## config.mk

```make
export PLATFORM = asap7
export DESIGN_NAME = count_bcd_n
export DESIGN_NICKNAME = d
export VERILOG_FILES = /design/src/rtl/count_bcd_n.sv
export SDC_FILE = /design/constraint.sdc
export NUM_CORES = 1
export LEC_CHECK = 0
export BUFFER_PORTS_ARGS = -buffer_cell BUFx2_ASAP7_75t_R
export CORE_ASPECT_RATIO = 1.4
export CORE_MARGIN = 1
export CORE_UTILIZATION = 50
export CORNER = BC
export DETAILED_ROUTE_END_ITERATION = 8
export PLACE_DENSITY = 0.72
export SLEW_MARGIN = 20
export SYNTH_ARGS = -nofsm -noshare
export SYNTH_HDL_FRONTEND = slang
export SYNTH_SLANG_ARGS = --single-unit
```

## constraint.sdc

```tcl
# times in ps, capacitances in fF
create_clock -name clk -period 220 [get_ports clk]
set_clock_uncertainty 5 [all_clocks]
set_input_delay 22 -clock clk [delete_from_list [all_inputs] [get_ports clk]]
set_output_delay 22 -clock clk [all_outputs]
set_load 1 [all_outputs]
```

## src/rtl/count_bcd_n.sv

```systemverilog
// Cascaded BCD up/down counter with parallel load and terminal count.
// Define COUNT_BCD_SAT_EN to saturate at the end values instead of wrapping.
module count_bcd_n #(
    parameter int DIGITS = 2
) (
    input  logic                  clk,
    input  logic                  rst,
    input  logic                  en,
    input  logic                  up,
    input  logic                  load,
    input  logic [4*DIGITS-1:0]   load_value,
    output logic [4*DIGITS-1:0]   counter_value,
    output logic                  tc
);

    logic [4*DIGITS-1:0] count;
    logic [4*DIGITS-1:0] count_step;
    logic [4*DIGITS-1:0] load_clamped;
    logic                all9;
    logic                all0;
    logic                carry;
    logic [3:0]          d;

    always_comb begin
        all9 = 1'b1;
        all0 = 1'b1;
        for (int k = 0; k < DIGITS; k++) begin
            if (count[4*k +: 4] != 4'd9) all9 = 1'b0;
            if (count[4*k +: 4] != 4'd0) all0 = 1'b0;
        end
    end

    assign tc = up ? all9 : all0;

    // Ripple the borrow/carry from digit 0 upward.
    always_comb begin
        count_step = count;
        carry      = 1'b1;
        d          = 4'd0;
        for (int k = 0; k < DIGITS; k++) begin
            d = count[4*k +: 4];
            if (carry) begin
                if (up)
                    count_step[4*k +: 4] = (d == 4'd9) ? 4'd0 : d + 4'd1;
                else
                    count_step[4*k +: 4] = (d == 4'd0) ? 4'd9 : d - 4'd1;
            end
            carry = carry & (up ? (d == 4'd9) : (d == 4'd0));
        end
`ifdef COUNT_BCD_SAT_EN
        if (tc) count_step = count;
`else
`endif
    end

    always_comb begin
        load_clamped = load_value;
        for (int k = 0; k < DIGITS; k++) begin
            if (load_value[4*k +: 4] > 4'd9) load_clamped[4*k +: 4] = 4'd9;
        end
    end

    always_ff @(posedge clk or posedge rst) begin
        if (rst)
            count <= '0;
        else if (load)
            count <= load_clamped;
        else if (en)
            count <= count_step;
    end

    assign counter_value = count;

endmodule
```

==> results of run 1 <==
[metrics by stage]
stage / hold slack (ps) / power, mW / utilization / cell area, sq um / std cells
6_report: 3.217 / 0.2458 / 0.6447 / 15.40 / 176
5_1_grt: 2.677 / 0.2533 / 0.6447 / 15.40 / 176
4_1_cts: 3.129 / 0.2457 / 0.6447 / 15.40 / 176
3_5_place_dp: 27.03 / 0.2093 / 0.6325 / 15.10 / 172
3_3_place_gp: 26.57 / 0.2085 / 0.6325 / 15.10 / 172
2_1_floorplan: 14.27 / 0.1882 / - / 12.92 / 115
[worst register-to-register path, delay by kind of cell (launching register included)]
kind / cells / stage delay (ps)
flops: 1 / 69
simple gates: 5 / 95
compound gates: 1 / 6
[routing by layer]
| metal | vias to the layer above | global-route usage |
|---|---|---|
| M1 | 420 | - |
| M2 | 616 | 0.1345 |
| M3 | 56 | 0.1561 |
| M4 | 12 | 0.01554 |
| M5 | 0 | 0.03211 |
| M6 | 0 | 0 |
| M7 | - | 0 |
[where the power goes]
part | internal (mW) | switching, mW
logic | 0.0691 | 0.0541
clock network | 0.0183 | 0.0184
registers | 0.0593 | 0.0265
total | 0.147 | 0.0991
[synthesized netlist by cell type]
master and n:
INVx2 2, OA21x2 12, OR3x1 6, AND4x1 4, NOR2x2 1, NOR2x1 12, AO22x1 1, INVx4 1
AO32x1 2, OR4x1 4, AO21x1 3, OA211x2 4, BUFx3 4, AND3x1 6, AND2x4 1, INVx3 1
AND2x2 1, TIEHIx1 1, DFFASRHQNx1 8, BUFx2 3, NAND2x1 5, OAI21x1 5, XNOR2x2 3, XOR2x2 2
AO221x1 3, BUFx4f 1, BUFx6f 1, INVx1 10, AND5x1 1
[repair_timing]
action | 4_1_cts | 5_1_grt
hold buffers | 1 | 0
endpoints found under the hold margin | 8 | 0
setup buffers | 0 | 0
[cells by family (layout without fill, tap and decap cells)]
kind of cell	after synthesis	count (layout)	synth area share
AOI/OAI and AO/OA	30	30	0.2647
buffers and inverters	23	42	0.1225
other	1	8	0.003468
and+or+nand+nor	41	41	0.3052
DFF	8	8	0.2405
xor gates and xnor gates	5	5	0.06358
[layout make-up]
class	instances	area share
clock buffer	3	0.01420
timing repair buffer	25	0.1212
inverter	14	0.04640
sequential	8	0.1970
tap	42	0.07955
tie	8	0.02273
multi-input combinational	76	0.5189
[placed cells by master (no fill, tap or decap), types with 4 or more instances in the layout]
cell / n
AND3x1: 6
AND4x1: 4
BUFx2: 25
DFFASRHQNx1: 8
INVx1: 10
NAND2x1: 5
NOR2x1: 12
OA211x2: 4
OA21x2: 12
OAI21x1: 5
OR3x1: 6
OR4x1: 4
TIEHIx1: 8
[worst max-delay path by stage]
| stage | end | slack, ps |
|---|---|---|
| 2_1_floorplan | counter_value[1] | 52 |
| 5_1_grt | tc | 7 |
| 6_report | tc | 13 |
| 3_3_place_gp | counter_value[5] | 34 |
| 3_5_place_dp | counter_value[6] | 35 |
| 4_1_cts | tc | 13 |
==> flow_summary.yaml, run 1 <==
status:
  status: "finished, final reports clean"
cells_and_area:
  drive_gt1_frac: 0.4179
  area_growth_pct: 22.08
  final-seq-area_sq_um: 3.033
  fin_nets: 149
  multi_input_comb_area_sq_um: 7.990
  fillerInstances: 169
  largest_register_ffs: 8
  diodes: 0
critical_path:
  worst-path-buf-inv: 3
  rr_worst_depth: 6
  worst-path-max-fanout: 7
  reg2reg_from: "counter_value[5]"
  slowest_delay_ps: 65
  cp-startpoint: "counter_value[4]"
  rrSetupSlack_ps: 33
  slowest_stage: "DFFASRHQNx1"
  crit_arrival_ps: 180
  path_depth: 6
  crit_required_ps: 193
  rr_endpoint: "counter_value[6]"
  start_kind: "flop"
  worstSetupPathType: "reg -> out"
  crit_chain: "INVx3 -> NAND2x1 -> OR4x1 -> INVx1 -> OA21x2 -> BUFx2"
  endpoint_kind: "output pin"
  cp_top_family: "flip-flops"
sta:
  relSlewSlack: 0.7622
  period_share: 0.9402
  setup_slack_ps: 13.16
  setup_violations: 0
  setup_tns_ps: 0
  grt_setup_unrepaired: "no"
  final_hold_viol_count: 0
  max_freq_mhz: 4835
  period_minus_slack_ps: 206.8
  maxSlewViolCount: 0
  worstMarginPinSlew_ps: 76.11
global_routing:
  track_usage: 0.06999
  grt_pass1_vias: 990
  gr-total-overflow: 0
  grt_pass1_wl_microns: 433
  grt_start_max_net_pins: 14
floorplan:
  die_h_microns: 7.942
  start_util: 0.5281
  num_io_pins: 22
  die_w_microns: 6.244
  rows: 21
  fp.coreArea_sq_um: 23.88
  die-area_sq_um: 49.59
clock_network:
  cts.repair.resized: 0
  path_clk_slew_ps: 12
  clk_latency_ps: 28
  clockBufferDepth: 2
  cts_tree: "done"
  numCtsBuffers: 3
  cts-root-buf: "BUFx2"
  h-tree-depth: 1
  clock_sinks: 8
route:
  routed_wirelength_microns: 270
  wl_m3_microns: 148
  route.detailed.drc: 0
  wire_per_inst_microns: 1.534
  dr.pass1.iters: 2
  top_layer: "M5"
  via_count: 1104
  drt-m2-wl_microns: 88
  m4_length_microns: 21
  via_per_inst: 6.273
  ant_nets: 0
  drtIter0Drc: 39
yosys:
  synth_cell_types: 29
  syn_area_per_cell_sq_um: 0.1168
  yosys_warnings: 1
  synthCells: 108
  ys_seq_area_frac: 0.2405
  ys_seq_elements: 8
  synthTopCellsByArea: "DFFASRHQNx1 (24%), OA21x2 (9.7%), NOR2x1 (8.3%)"
  yosysTopAreaCell: "DFFASRHQNx1"
  synth_top_area_share: 0.2405
  syn_area_sq_um: 12.61
power:
  p_leak_nw: 8.266
  peakVddDrop_v: 0.004020
  power_density_nw_per_um2: 15960
placed_design:
  io_buffers: 21
  gp_congestion: 0.5470
  dpl.hpwl_microns: 213
  pre_cts_ws_ps: 34.75
flow_run:
  cap_violations: 0
min_path:
  holdPathStages: 2
  hold_class: "in -> reg"
  hold_end: "counter_value[2]"
  hp-start: "load_value[2]"
(Power assumes the default switching activity.)
==> run 2, diff against run 1 <==
--- a/config.mk
+++ b/config.mk
@@ -11,6 +11,7 @@
 export CORE_UTILIZATION = 50
 export CORNER = BC
 export DETAILED_ROUTE_END_ITERATION = 8
+export MAX_ROUTING_LAYER = M5
 export PLACE_DENSITY = 0.72
 export SLEW_MARGIN = 20
 export SYNTH_ARGS = -nofsm -noshare
==> flow_summary.yaml, run 2 (synthesis gave the netlist of run 1 again) <==
global_routing:
  gr-total-overflow: 0
  track_usage: 0.09060
  grt_start_max_net_pins: 14
  grt_pass1_vias: 1011
  grt_pass1_wl_microns: 426
critical_path:
  crit_arrival_ps: 180
  rr_endpoint: "counter_value[6]"
  endpoint_kind: "output pin"
  crit_required_ps: 193
  reg2reg_from: "counter_value[2]"
  rrSetupSlack_ps: 32
  start_kind: "flop"
  worst-path-max-fanout: 7
  rr_worst_depth: 5
  worstSetupPathType: "reg -> out"
sta:
  setup_tns_ps: 0
  period_minus_slack_ps: 207.1
  worstMarginPinSlew_ps: 76.81
  maxSlewViolCount: 0
  grt_setup_unrepaired: "no"
  max_freq_mhz: 4829
  final_hold_viol_count: 0
  setup_violations: 0
  relSlewSlack: 0.7600
  period_share: 0.9414
cells_and_area:
  final_common_cell: "BUFx2"
  diodes: 0
  drive_gt1_frac: 0.4179
  fillerInstances: 168
  largest_register_ffs: 8
  area_growth_pct: 22.08
  mostFrequentLayoutCells: "BUFx2 (25), NOR2x1 (12), OA21x2 (12), INVx1 (10)"
  fin_nets: 149
floorplan:
  rows: 21
  die-area_sq_um: 49.59
  fp.coreArea_sq_um: 23.88
  die_h_microns: 7.942
  die_w_microns: 6.244
  start_util: 0.5281
  num_io_pins: 22
clock_network:
  path_clk_slew_ps: 12
  clockBufferDepth: 2
  h-tree-depth: 1
  cts_tree: "done"
  cts_setup_buffers: 0
  clock_sinks: 8
  clk_latency_ps: 28
  numCtsBuffers: 3
  cts-root-buf: "BUFx2"
route:
  via_per_inst: 6.068
  route.detailed.drc: 0
  drtIter0Drc: 61
  wire_per_inst_microns: 1.506
  routed_wirelength_microns: 265
  via_count: 1068
  ant_nets: 0
  dr.pass1.iters: 2
placed_design:
  dpl.hpwl_microns: 213.8
  gp_congestion: 0.6178
  io_buffers: 21
min_path:
  hold_class: "in -> reg"
  hp-start: "load_value[2]"
  hold_end: "counter_value[2]"
  holdPathStages: 2
power:
  power_mw: 0.2461
  p_leak_nw: 8.266
  peakVddDrop_v: 0.004190
  power_density_nw_per_um2: 15980
status:
  status: "finished, final reports clean"
flow_run:
  cap_violations: 0
run 2: what timing repair did:
item / 4_1_cts / 5_1_grt
gates resized for setup: 0 / 0
endpoints found under the hold margin: 8 / 0
hold buffers: 1 / 0
run 2: worst max-delay path by stage:
stage,start,to,slack (ps),cells past startpoint
finish,counter_value[4],tc,13,6
global route,counter_value[4],tc,8,6
CTS,counter_value[4],tc,13,6
detailed placement,counter_value[5],counter_value[6],34,6
global placement,counter_value[4],counter_value[5],34,5
floorplan,counter_value[0],counter_value[1],52,5
run 2: per-layer routing:
metal	vias to the layer above	routed length [microns]	GRT usage
M1	420	-	-
M2	583	89	0.1367
M3	51	142	0.1542
M4	14	20	0.01463
M5	0	12	0.02944
M6	0	0	-
M7	-	0	-
run 2: power by group:
group          leakage, nW  internal, mW  switching, mW  total, mW
clock network        0.130        0.0183         0.0186     0.0369
logic                 7.18        0.0691         0.0540      0.123
registers            0.953        0.0593         0.0268     0.0861
total                 8.27         0.147         0.0994      0.246
run 2: per-stage QoR:
step	setup slack, ps	util	hold WS, ps	cell area [sq um]	cells
after floorplan	52.00	-	14.27	12.92	115
after global placement	34.41	0.6325	26.59	15.10	172
after detailed placement	34.48	0.6325	26.72	15.10	172
after CTS	13.12	0.6447	3.078	15.40	176
after global routing	8.005	0.6447	2.798	15.40	176
final	12.90	0.6447	3.119	15.40	176
run 2: critical path, cell delays in order (launching register included):
cell and delay [ps]:
DFFASRHQNx1 65, INVx3 12, NAND2x1 11, OR4x1 28, INVx1 7, OA21x2 14
BUFx2 13
run 2: layout make-up:
class / count / area [sq um] / share of cell area
repair buffers: 25 / 1.866 / 0.1212
tie cells: 8 / 0.3499 / 0.02273
well taps: 42 / 1.225 / 0.07955
multi-input cells: 76 / 7.990 / 0.5189
inverters: 14 / 0.7144 / 0.04640
flip-flops and latches: 8 / 3.033 / 0.1970
clock buffers: 3 / 0.2187 / 0.01420
